<file path="src/rtl/fetch_pc_gen.sv">
// fetch_pc_gen: instruction-fetch front end. Owns the fetch PC, issues
// in-order instruction-memory reads, and buffers returned words in a small
// queue whose head feeds the IF/ID register. Any redirect (jal, taken
// branch, jalr) flushes the queue and marks every in-flight read for
// discard.
// Optional feature: define FETCH_PERF_EN to add the bubble/stall counters.
//
// Handshake: a read is accepted on a cycle where imem_req && imem_ready;
// imem_addr is held stable while imem_req is high and not accepted. Read
// data is taken on every cycle imem_rvalid is high (no back-pressure);
// responses return in request order.
module fetch_pc_gen #(
  parameter logic [31:0] RESET_PC   = 32'h0000_0000,
  parameter int          FIFO_DEPTH = 2,
  parameter logic [31:0] NOP_INSTR  = 32'h0000_0013
) (
  input  logic        clk,
  input  logic        rst,
  input  logic        next_select,
  input  logic        branch_result,
  input  logic        jalr,
  input  logic [31:0] next_address,
  input  logic        load,
  output logic        imem_req,
  output logic [31:0] imem_addr,
  input  logic        imem_ready,
  input  logic        imem_rvalid,
  input  logic [31:0] imem_rdata,
  output logic [31:0] pre_address_pc,
  output logic [31:0] instruction_fetch,
  output logic        fetch_empty
`ifdef FETCH_PERF_EN
  ,
  output logic [31:0] perf_bubble_cnt,
  output logic [31:0] perf_stall_cnt
`endif
);

  localparam int PW = $clog2(FIFO_DEPTH);
  localparam int CW = PW + 1;   // queue occupancy 0..FIFO_DEPTH
  localparam int OW = PW + 2;   // live reads plus reads awaiting discard

  logic [31:0]   fetch_pc_q, fetch_pc_d;
  logic [PW-1:0] rd_ptr_q, rd_ptr_d;
  logic [PW-1:0] wr_ptr_q, wr_ptr_d;
  logic [CW-1:0] count_q, count_d;
  logic [OW-1:0] outstanding_q, outstanding_d;
  logic [OW-1:0] drop_cnt_q, drop_cnt_d;
  logic [31:0]   pc_mem_q    [FIFO_DEPTH];
  logic [31:0]   instr_mem_q [FIFO_DEPTH];

  logic          redirect;
  logic          resp_valid;
  logic          resp_drop;
  logic          push;
  logic          pop;
  logic          accept;
  logic [OW-1:0] live;
  logic [OW-1:0] credit;
  logic [31:0]   tag_pc;

  assign redirect   = next_select | branch_result | jalr;
  assign resp_valid = imem_rvalid && (outstanding_q != '0);
  assign resp_drop  = resp_valid && (drop_cnt_q != '0);
  assign push       = resp_valid && !resp_drop && !redirect;
  assign pop        = !load && !redirect && (count_q != '0);

  // Credit counts queue slots already spoken for. A pop this cycle frees a
  // slot, which lets a single-cycle memory stream one read per cycle.
  assign live       = outstanding_q - drop_cnt_q;
  assign credit     = OW'(count_q) + live - OW'(pop);
  assign imem_req   = !rst && !redirect && (credit < OW'(FIFO_DEPTH));
  assign imem_addr  = fetch_pc_q;
  assign accept     = imem_req && imem_ready;

  // Once pending discards are gone, the oldest outstanding read was issued
  // 4*outstanding bytes behind the current fetch PC.
  assign tag_pc = fetch_pc_q - {{(30-OW){1'b0}}, outstanding_q, 2'b00};

  assign fetch_empty       = (count_q == '0);
  assign pre_address_pc    = fetch_empty ? 32'h0 : pc_mem_q[rd_ptr_q];
  assign instruction_fetch = fetch_empty ? NOP_INSTR : instr_mem_q[rd_ptr_q];

  // Next-state: redirect flushes the queue and retargets the PC; otherwise
  // normal push/pop/issue bookkeeping.
  always_comb begin
    fetch_pc_d    = fetch_pc_q;
    rd_ptr_d      = rd_ptr_q;
    wr_ptr_d      = wr_ptr_q;
    count_d       = count_q;
    outstanding_d = outstanding_q - OW'(resp_valid);
    drop_cnt_d    = drop_cnt_q;
    if (redirect) begin
      fetch_pc_d = next_address;
      rd_ptr_d   = '0;
      wr_ptr_d   = '0;
      count_d    = '0;
      drop_cnt_d = outstanding_q - OW'(resp_valid);
    end else begin
      if (accept) begin
        fetch_pc_d    = fetch_pc_q + 32'd4;
        outstanding_d = outstanding_q - OW'(resp_valid) + OW'(1);
      end
      if (resp_drop) drop_cnt_d = drop_cnt_q - OW'(1);
      if (push) wr_ptr_d = wr_ptr_q + PW'(1);
      if (pop)  rd_ptr_d = rd_ptr_q + PW'(1);
      count_d = count_q + CW'(push) - CW'(pop);
    end
  end

  // Control registers with synchronous reset.
  always_ff @(posedge clk) begin
    if (rst) begin
      fetch_pc_q    <= RESET_PC;
      rd_ptr_q      <= '0;
      wr_ptr_q      <= '0;
      count_q       <= '0;
      outstanding_q <= '0;
      drop_cnt_q    <= '0;
    end else begin
      fetch_pc_q    <= fetch_pc_d;
      rd_ptr_q      <= rd_ptr_d;
      wr_ptr_q      <= wr_ptr_d;
      count_q       <= count_d;
      outstanding_q <= outstanding_d;
      drop_cnt_q    <= drop_cnt_d;
    end
  end

  // Queue storage; contents are qualified by count_q so no reset is needed.
  always_ff @(posedge clk) begin
    if (push) begin
      pc_mem_q[wr_ptr_q]    <= tag_pc;
      instr_mem_q[wr_ptr_q] <= imem_rdata;
    end
  end

  // The credit rule makes a push into a full queue unreachable.
  assert property (@(posedge clk) disable iff (rst)
    !(push && !pop && (count_q == CW'(FIFO_DEPTH))));

  // Read data with nothing outstanding is a memory protocol error.
  assert property (@(posedge clk) disable iff (rst)
    !(imem_rvalid && (outstanding_q == '0)));

`ifdef FETCH_PERF_EN
  logic [31:0] bubble_cnt_q;
  logic [31:0] stall_cnt_q;

  // Saturating counters of bubble cycles and held-head stall cycles.
  always_ff @(posedge clk) begin
    if (rst) begin
      bubble_cnt_q <= '0;
      stall_cnt_q  <= '0;
    end else begin
      if (fetch_empty && !load && !redirect && (bubble_cnt_q != 32'hFFFF_FFFF))
        bubble_cnt_q <= bubble_cnt_q + 32'd1;
      if (load && !fetch_empty && (stall_cnt_q != 32'hFFFF_FFFF))
        stall_cnt_q <= stall_cnt_q + 32'd1;
    end
  end

  assign perf_bubble_cnt = bubble_cnt_q;
  assign perf_stall_cnt  = stall_cnt_q;
`endif

endmodule
</file>
<file path="config.mk">
export PLATFORM = ihp-sg13g2
export DESIGN_NAME = fetch_pc_gen
export DESIGN_NICKNAME = d
export VERILOG_FILES = /design/src/rtl/fetch_pc_gen.sv
export SDC_FILE = /design/constraint.sdc
export NUM_CORES = 1
export LEC_CHECK = 0
export BUFFER_PORTS_ARGS = -buffer_cell sg13g2_buf_2
export CAP_MARGIN = 20
export CORE_UTILIZATION = 40
export CTS_BUF_LIST = sg13g2_buf_2
export DETAILED_ROUTE_END_ITERATION = 10
export PLACE_DENSITY = 0.64
export SLEW_MARGIN = 20
export SYNTH_ARGS = -nofsm -noshare
export SYNTH_HDL_FRONTEND = slang
export SYNTH_SLANG_ARGS = --single-unit
</file>
<file path="constraint.sdc">
create_clock -name clk -period 2 [get_ports clk]
set_input_delay 0.2 -clock clk [delete_from_list [all_inputs] [get_ports clk]]
set_output_delay 0.2 -clock clk [all_outputs]
set_load 0.01 [all_outputs]
</file>
==> results.yml, run 1 <==
power:
  powerDensity_nw_per_um2: 298
  ir_worst_vdd_v: 0.00626
  p_leak_uw: 1.39
final_layout:
  seqCellArea_um2: 8380
  num_antenna_cells: 0
  fin_cells: 1551
  fin_nets: 1614
  utilization_pct: 51.6
  fillCellCount: 2444
  syn2layout_area_growth_pct: 26.1
  drive_gt1_share_pct: 16.8
  multiInputGateArea_um2: 7960
worst_setup_path:
  cp.arrival_ns: 2.19
  cp_max_fo: 8
  r2r-end: "imem_addr[20]"
  reg2reg_slack_ns: 0.12
  cp-end-kind: "flip-flop"
  r2r_cells: 13
  cp-start-kind: "flip-flop"
  criticalPathCategory: "reg -> reg"
  required_ns: 2.31
  r2r_start: "count_q[1]"
global_route:
  grt_max_degree: 17
  antenna_found_initial: 0
  globalRouteTotalUtil_pct: 8.52
  grt.overflow.total: 0
  grt_pass1_wl_um: 59300
  grt_pass1_vias: 8878
cts:
  cts.sinks: 171
  insertion_delay_ns: 0.45
  cts_tree: "done"
  htreeDepth: 5
  clkTransAtPathRegs_ns: 0.08
  clk_path_buf_depth: 3
  numCtsBuffers: 49
  cts_root_buf: "buf_2"
min_path:
  hold_class: "in -> reg"
  holdPathStages: 4
  hp-start: "load"
  worstHoldEndpoint: "rd_ptr_q"
logic_synthesis:
  yosys.cell_types.count: 40
  ys.flop_type: "dfrbpq_1"
  ys_warn_count: 1
  synthCells: 1047
  seq_area_frac_synth_pct: 48.1
  ys_ff_latch: 171
  syn_avg_cell_area_um2: 16.6
  syn_area_um2: 17400
timing:
  slew_headroom_pct: 87.8
  rsz0062_at_grt: "yes"
  fin_skew_ns: 0.0295
  clock.fmax_mhz: 531
  hold_slack_ns: 0.0482
  hold_viol_final: 0
  drv_slew: 0
  min_period_ns: 1.88
  layout_setup_ws_ns: 0.117
  drv_fanout: 1
  period_share_pct: 94.1
  worst_pin_slew_ns: 0.307
  setup_viol: 0
drt:
  ant_nets: 0
  wl_per_cell_um: 24.9
  vias: 8600
  via_per_inst: 5.54
  routed_wl_um: 38600
  drcViolationCount: 0
  drt_iter0_markers: 370
  dr.pass1.iters: 4
placement:
  place_congestion: 0.529
  dp_hpwl_um: 29600
  io_buffer_count: 169
  pre_cts_slack_ns: 0.0130
  dpl.cell_count: 1412
floorplanning:
  rows: 54
  pin_count: 170
  die_h_um: 244
  nWellTaps: 0
  dieArea_um2: 59400
  coreArea_um2: 42500
  die_w_um: 244
  start_util_pct: 41.0
run_status:
  outcome: "finished, violations left"
  violations: "max-fanout violations"
job:
  maxCapViolCount: 0
-- Yosys cell counts, types with 3 or more instances --
master | count | share of area (%)
nand3b_1 | 7 | 0.51
nand2b_1 | 69 | 3.6
a221oi_1 | 4 | 0.33
xnor2_1 | 31 | 2.6
nor2b_1 | 10 | 0.52
dfrbpq_1 | 171 | 48
or2_1 | 11 | 0.57
a21oi_2 | 3 | 0.25
o21ai_1 | 66 | 3.4
buf_4 | 5 | 0.42
buf_8 | 6 | 0.81
nand2_1 | 103 | 4.3
nor3_1 | 16 | 0.83
mux2_1 | 95 | 9.9
nand3_1 | 32 | 1.7
buf_2 | 22 | 1.1
and2_1 | 22 | 1.1
buf_1 | 75 | 3.1
xor2_1 | 8 | 0.67
and3_1 | 9 | 0.66
and4_1 | 10 | 0.83
a22oi_1 | 15 | 0.93
nand4_1 | 15 | 0.94
nor3_2 | 4 | 0.38
inv_1 | 17 | 0.53
nor2_1 | 65 | 2.7
nor4_1 | 10 | 0.63
or4_1 | 8 | 0.67
or3_1 | 4 | 0.29
a21oi_1 | 122 | 6.4
-- through the flow --
stage / setup TNS (ns) / total power (µW) / instance area, µm²
floorplan: 0 / 5040 / 18600
global placement: 0 / 5190 / 20200
detailed placement: 0 / 5200 / 20200
CTS: 0 / 6560 / 21800
global route: -0.160 / 6780 / 22000
finish: 0 / 6540 / 22000
-- worst max-delay path: stages, from the launching register on --
cell and delay (ns):
dfrbpq_2 0.22, nor2b_2 0.13, a21oi_1 0.09, a221oi_1 0.20
buf_2 0.15, buf_1 0.11, buf_1 0.09, buf_1 0.09
nand3b_1 0.09, a21o_2 0.18, nand2_2 0.07, buf_2 0.13
and4_1 0.12, nor3_2 0.08
-- layer usage --
metal / global-route usage (%) / vias up / wire [µm]
Metal5: 0 / - / 0
Metal4: 0.0440 / 0 / 799
Metal3: 14.3 / 134 / 18000
Metal2: 20.3 / 3931 / 19900
Metal1: - / 4535 / -
-- placed cells by master, fill, tap and decap left out, drive strengths merged --
cell type / netlist / layout
and4: 10 / 10
nor2: 66 / 66
nand3b: 7 / 7
nand2: 104 / 104
nand3: 32 / 32
inv: 17 / 28
dlygate4sd3: 0 / 66
mux2: 96 / 96
nor3: 20 / 20
and3: 9 / 9
nand2b: 69 / 69
a22oi: 15 / 15
or2: 11 / 11
nor2b: 10 / 10
and2: 24 / 24
nor4: 12 / 12
or4: 9 / 9
xnor2: 31 / 31
xor2: 8 / 8
dfrbpq: 171 / 171
a21o: 2 / 2
o21ai: 66 / 66
nand4: 15 / 15
a221oi: 4 / 4
buf: 109 / 366
or3: 4 / 4
a21oi: 125 / 125
tiehi: 1 / 171
-- registers in the layout (all words and copies together), names as in the netlist, named ones only --
name and count:
instr_mem_q 64, pc_mem_q 64, imem_addr 32, drop_cnt_q 3, outstanding_q 3, count_q 2
rd_ptr_q 1, wr_ptr_q 1
-- cells by family after synthesis --
family          share of synthesized area [%]
mux                                      10.0
simple gates                             20.8
xor+xnor                                 3.25
other cells                            0.0417
compound gates                           11.5
buf+inv                                  6.29
flops                                    48.1
-- what timing repair did --
item	4_1_cts	5_1_grt
cloned	0	0
hold buffers	62	4
setup buffers	3	10
endpoints found under the setup margin	27	26
endpoints found under the hold margin	94	4
pin swaps	2	6
gates resized for setup	3	9
-- how the worst max path moves through the flow --
stage | startpoint | endpoint | slack [ns] | cells after the start
finish | count_q[1] | imem_addr[20] | 0.12 | 13
global route | count_q[0] | imem_req | -0.06 | 9
CTS | outstanding_q[1] | imem_req | 0.03 | 9
detailed placement | next_select | imem_addr[20] | 0.01 | 11
global placement | next_select | imem_addr[6] | 0.08 | 12
floorplan | imem_addr[17] | imem_addr[31] | 0.23 | 11
-- where the power goes --
group | switching [µW] | internal [µW] | total, µW
clock | 841 | 502 | 1340
sequential | 50.6 | 4690 | 4740
combinational | 233 | 219 | 451
-- final cells by class --
class	count	share of cell area, %
Sequential cell	171	38.2
Multi-Input combinational cell	749	36.3
Timing Repair Buffer	383	17.2
Tie cell	171	5.65
Clock buffer	49	2.02
Inverter	17	0.430
Clock inverter	11	0.273
Note: power is estimated with default switching activity, not from simulation.
==> run 2, diff against run 1 <==
Settings changed: GPL_TIMING_DRIVEN set to 0.
==> run 2 against run 1 <==
Compared with the run above:
- the flow still finishes with violations (max-fanout violations)
- critical endpoint is now imem_addr[25]
- clock skew shrank 0.0085 ns
- sequential cell count is the same
- cell count grew 4.3%
- highest routed layer is now Metal5
- clock power is essentially flat
==> results.yml, run 2 (synthesis gave the netlist of run 1 again) <==
placement:
  io_buffer_count: 167
  dp_hpwl_um: 32700
  placed_area_um2: 20700
  place_congestion: 0.527
floorplanning:
  pin_count: 170
  dieArea_um2: 59400
  die_h_um: 244
  nWellTaps: 0
  coreArea_um2: 42500
  start_util_pct: 41.0
  die_w_um: 244
  rows: 54
worst_setup_path:
  cp-start-kind: "flip-flop"
  criticalPathCategory: "reg -> reg"
  required_ns: 2.32
  cp_max_fo: 8
  r2r_cells: 16
  cp.arrival_ns: 2.25
  cp-end-kind: "flip-flop"
global_route:
  antenna_found_initial: 0
  grt.overflow.total: 0
  globalRouteTotalUtil_pct: 9.44
  grt_pass1_wl_um: 63700
  grt_max_degree: 17
  grt_pass1_vias: 9063
cts:
  htreeDepth: 5
  insertion_delay_ns: 0.44
  cts_tree: "done"
  cts.sinks: 171
  clk_path_buf_depth: 3
  numCtsBuffers: 49
  cts_root_buf: "buf_2"
  clkTransAtPathRegs_ns: 0.08
final_layout:
  final_cell_mix: "255 x buf_2, 171 x tiehi, 163 x dfrbpq_1, 139 x buf_1, 118 x a21oi_1"
  fin_area_um2: 23000
  fin_nets: 1680
  num_antenna_cells: 0
  final_common_cell: "buf_2"
  drive_gt1_share_pct: 20.5
  utilization_pct: 54.0
  seqCellArea_um2: 8390
  multiInputGateArea_um2: 8030
  fillCellCount: 2434
  syn2layout_area_growth_pct: 31.8
power:
  seqPwrFrac_pct: 71.5
  swShare_pct: 17.7
  internal_power_uw: 5440
  p_switching_uw: 1170
  powerDensity_nw_per_um2: 288
  ir_worst_vdd_v: 0.00636
  p_comb_share_pct: 7.8
  clock_power_share_pct: 20.7
  p_leak_uw: 1.34
run_status:
  violations: "max-fanout violations"
  outcome: "finished, violations left"
drt:
  via_per_inst: 5.49
  wl_per_cell_um: 26.9
  ant_nets: 0
  dr.pass1.iters: 5
  vias: 8885
  routed_wl_um: 43500
  drcViolationCount: 0
  drt_iter0_markers: 434
timing:
  hold_viol_final: 0
  period_share_pct: 96.4
  tns_ns: 0
  rsz0062_at_grt: "yes"
  drv_slew: 0
  setup_viol: 0
  drv_fanout: 1
  worst_pin_slew_ns: 0.314
  hold_slack_ns: 0.0341
  clock.fmax_mhz: 519
  slew_headroom_pct: 87.5
  fin_skew_ns: 0.0210
  min_period_ns: 1.93
min_path:
  holdPathStages: 5
  hold_class: "in -> reg"
job:
  maxCapViolCount: 0
-- run 2: cell count changes in the layout (fill, tap and decap cells not counted), sizes merged --
cell / before / now
buf: 366 / 432
-- run 2: per-stage QoR --
step	power [µW]	worst slack, ns	std cells
floorplan	5040	0.227	1217
global placement	5210	-0.199	1384
detailed placement	5220	-0.524	1452
CTS	6600	0.00162	1593
global route	6830	-0.0794	1617
finish	6610	0.0729	1617
-- run 2: worst paths after layout --
kind | slack, ns | endpoint | startpoint
max reg2reg | 0.07 | imem_addr[25] | imem_addr[15]
min | 0.03 | count_q[0] | load
max | 0.07 | imem_addr[25] | imem_addr[15]
min reg2reg | 0.29 | pc_mem_q[1][10] | pc_mem_q[1][10]
-- run 2: power by group through the flow --
stage               Clock (µW)  Sequential, µW  Combinational [µW]
floorplan                    0            4810                 232
global placement             0            4810                 391
detailed placement           0            4820                 407
CTS                       1390            4720                 490
global route              1550            4720                 560
finish                    1370            4730                 512
-- run 2: worst max-delay path: stages (launching register included) --
cell and delay (ns):
dfrbpq_2 0.20, buf_4 0.09, buf_4 0.10, and4_1 0.15, buf_2 0.09, nand4_1 0.17, buf_1 0.11, buf_1 0.07
buf_1 0.07, buf_1 0.07, buf_1 0.06, buf_1 0.08, nor4_2 0.12, nand3_1 0.12, a21oi_2 0.11, xnor2_1 0.12
a21oi_1 0.09
-- run 2: metal layers --
layer / global-route usage [%] / up-vias / wire length, µm
Metal4: 0.191 / 5 / 1340
Metal3: 15.6 / 192 / 19800
Metal2: 22.6 / 4022 / 22300
Metal5: 0 / - / 41
Metal1: - / 4666 / -
-- run 2: final cells by class --
type / count / share of cell area (%)
Sequential cell: 171 / 36.6
Multi-Input combinational cell: 749 / 35.0
Timing Repair Buffer: 348 / 16.1
Tie cell: 171 / 5.41
Buffer: 101 / 4.39
Clock buffer: 49 / 1.94
Inverter: 17 / 0.411
Clock inverter: 11 / 0.261
-- run 2: repair_timing --
action,in CTS,in global routing
gates cloned,0,0
resized for setup,55,49
hold buffers,61,5
pin swaps,17,29
endpoints found under the setup margin,202,167
setup buffers,27,21
hold endpoints to repair,94,5
==> run 3, diff against run 2 <==
Settings changed: BUFFER_PORTS_ARGS -buffer_cell sg13g2_buf_2 to not set, CORE_UTILIZATION 40 to 60, DONT_BUFFER_PORTS set to 1, PLACE_DENSITY 0.64 to 0.83.
==> run 3 against run 2 <==
Compared with the run above:
- the flow finishes with violations (max-fanout violations, negative setup slack)
- sequential cell count unchanged
- total power decreased by 1.2%
- utilization increased by 23 points
- critical path depth decreased by 4
- combinational power decreased by 13%
- clock skew increased by 0.0093 ns
- cell count decreased by 11%
- sequential share of layout area increased by 2.3 points
- global-route usage increased by 3.6 points
- sequential power about the same
- maximum frequency decreased by 5.7%
- largest cell class unchanged
==> results.yml, run 3 (synthesis gave the netlist of run 1 again) <==
run_status:
  outcome: "finished, violations left"
  violations: "max-fanout violations, negative setup slack"
power:
  p_comb_share_pct: 6.8
  internal_power_uw: 5410
  ir_worst_vdd_v: 0.00815
  swShare_pct: 17.2
  powerDensity_nw_per_um2: 302
  seqPwrFrac_pct: 72.8
  clock_power_share_pct: 20.4
  p_leak_uw: 0.549
  p_switching_uw: 1120
worst_setup_path:
  cp-end-kind: "flip-flop"
  crit_slowest_cell: "dfrbpq_1"
  required_ns: 2.32
  criticalPathCategory: "reg -> reg"
  r2r_cells: 12
  cp-start-kind: "flip-flop"
  cp_cell_sequence: "buf_4, and3_1, buf_1, nand4_1, buf_1, nor4_2, and2_2, and4_1, buf_2, nand4_1, or2_1, a221oi_1"
  cpPeakStageDelay_ns: 0.24
  cp_max_fo: 8
  cp.arrival_ns: 2.37
timing:
  period_share_pct: 102
  min_period_ns: 2.04
  clock.fmax_mhz: 489
  fin_skew_ns: 0.0303
  layout_setup_ws_ns: -0.0431
  hold_viol_final: 0
  drv_fanout: 1
  tns_ns: -0.0431
  slew_headroom_pct: 89.4
  rsz0062_at_grt: "yes"
  setup_viol: 1
  worst_pin_slew_ns: 0.265
  drv_slew: 0
floorplanning:
  nWellTaps: 0
  coreArea_um2: 28300
  pin_count: 170
  die_w_um: 205
  dieArea_um2: 42200
  die_h_um: 205
  rows: 44
  start_util_pct: 61.6
drt:
  wl_per_cell_um: 29.2
  vias: 8790
  routed_wl_um: 42100
  drt_iter0_markers: 498
  dr.pass1.iters: 5
  via_per_inst: 6.10
  ant_nets: 0
  drcViolationCount: 0
placement:
  pre_cts_slack_ns: -0.490
  io_buffer_count: 0
  dp_hpwl_um: 31100
  place_congestion: 0.557
global_route:
  grt_pass1_vias: 8569
  antenna_found_initial: 0
  globalRouteTotalUtil_pct: 13.0
  grt_max_degree: 17
  grt.overflow.total: 0
  grt_pass1_wl_um: 62000
cts:
  cts_root_buf: "buf_2"
  clkTransAtPathRegs_ns: 0.08
  insertion_delay_ns: 0.45
  numCtsBuffers: 49
  cts_tree: "done"
  clk_path_buf_depth: 3
  htreeDepth: 5
  cts.sinks: 171
final_layout:
  final_cell_mix: "171 x tiehi, 162 x dfrbpq_1, 121 x buf_1, 109 x a21oi_1, 103 x nand2_1"
  num_antenna_cells: 0
  syn2layout_area_growth_pct: 24.2
  final_common_cell: "tiehi"
  fin_nets: 1504
  drive_gt1_share_pct: 12.8
min_path:
  holdPathStages: 2
  hold_class: "in -> reg"
job:
  maxCapViolCount: 0
==> run 3: cell count changes in the layout (fill, tap and decap cells not counted), sizes merged <==
cell and change:
buf -179, dlygate4sd3 +3
==> run 3: final timing paths <==
kind | start | end | slack (ns)
worst max-delay path | imem_addr[3] | imem_addr[31] | -0.04
worst min-delay path | rst | outstanding_q[2] | 0.07
worst max register to register | imem_addr[3] | imem_addr[31] | -0.04
worst min register to register | pc_mem_q[1][31] | pc_mem_q[1][31] | 0.29
==> run 3: stage by stage <==
step / util [%] / cells / cell area (µm²) / hold WS [ns] / total power, µW
2_1_floorplan: - / 1217 / 18600 / 0.263 / 5040
3_5_place_dp: 67.7 / 1285 / 19100 / 0.277 / 5130
6_report: 76.5 / 1441 / 21600 / 0.0750 / 6530
4_1_cts: 74.6 / 1423 / 21100 / 0.00340 / 6470
5_1_grt: 76.5 / 1441 / 21600 / 0.0140 / 6700
3_3_place_gp: 66.0 / 1217 / 18600 / 0.272 / 5110
==> run 3: cell type report <==
class / count / area [µm²]
Sequential cell: 171 / 8390
Multi-Input combinational cell: 749 / 8110
Fill cell: 1188 / 6640
Timing Repair Buffer: 172 / 2300
Tie cell: 171 / 1240
Buffer: 101 / 980
Clock buffer: 49 / 445
Inverter: 17 / 92.5
Clock inverter: 11 / 59.9
==> run 3: worst max-delay path, delay by kind of cell, from the launching register on <==
family                 cells  cell delay (ns)
DFF                        1             0.24
AOI/OAI and AO/OA          1             0.13
buffers and inverters      4             0.50
and+or+nand+nor            7             1.03
==> run 3: what timing repair did <==
item,CTS,global route
hold buffers,67,2
setup endpoints to repair,191,171
setup buffers,15,20
resized for setup,62,56
pin swaps,16,30
endpoints found under the hold margin,100,3
==> run 3: power by group through the flow <==
stage | sequential [µW] | combinational, µW | clock [µW]
final | 4750 | 446 | 1330
after global placement | 4830 | 280 | 0
after global routing | 4740 | 484 | 1480
after detailed placement | 4830 | 300 | 0
after CTS | 4750 | 402 | 1320
after floorplan | 4810 | 232 | 0
==> run 3: layer usage <==
metal / vias up / global-route usage (%) / part of all wire (%) / wire length (µm)
Metal1: 4319 / - / - / -
Metal2: 4054 / 33.2 / 51 / 21600
Metal3: 408 / 19.9 / 43 / 18000
Metal4: 9 / 0.517 / 5.9 / 2470
Metal5: - / 0 / 0.050 / 21
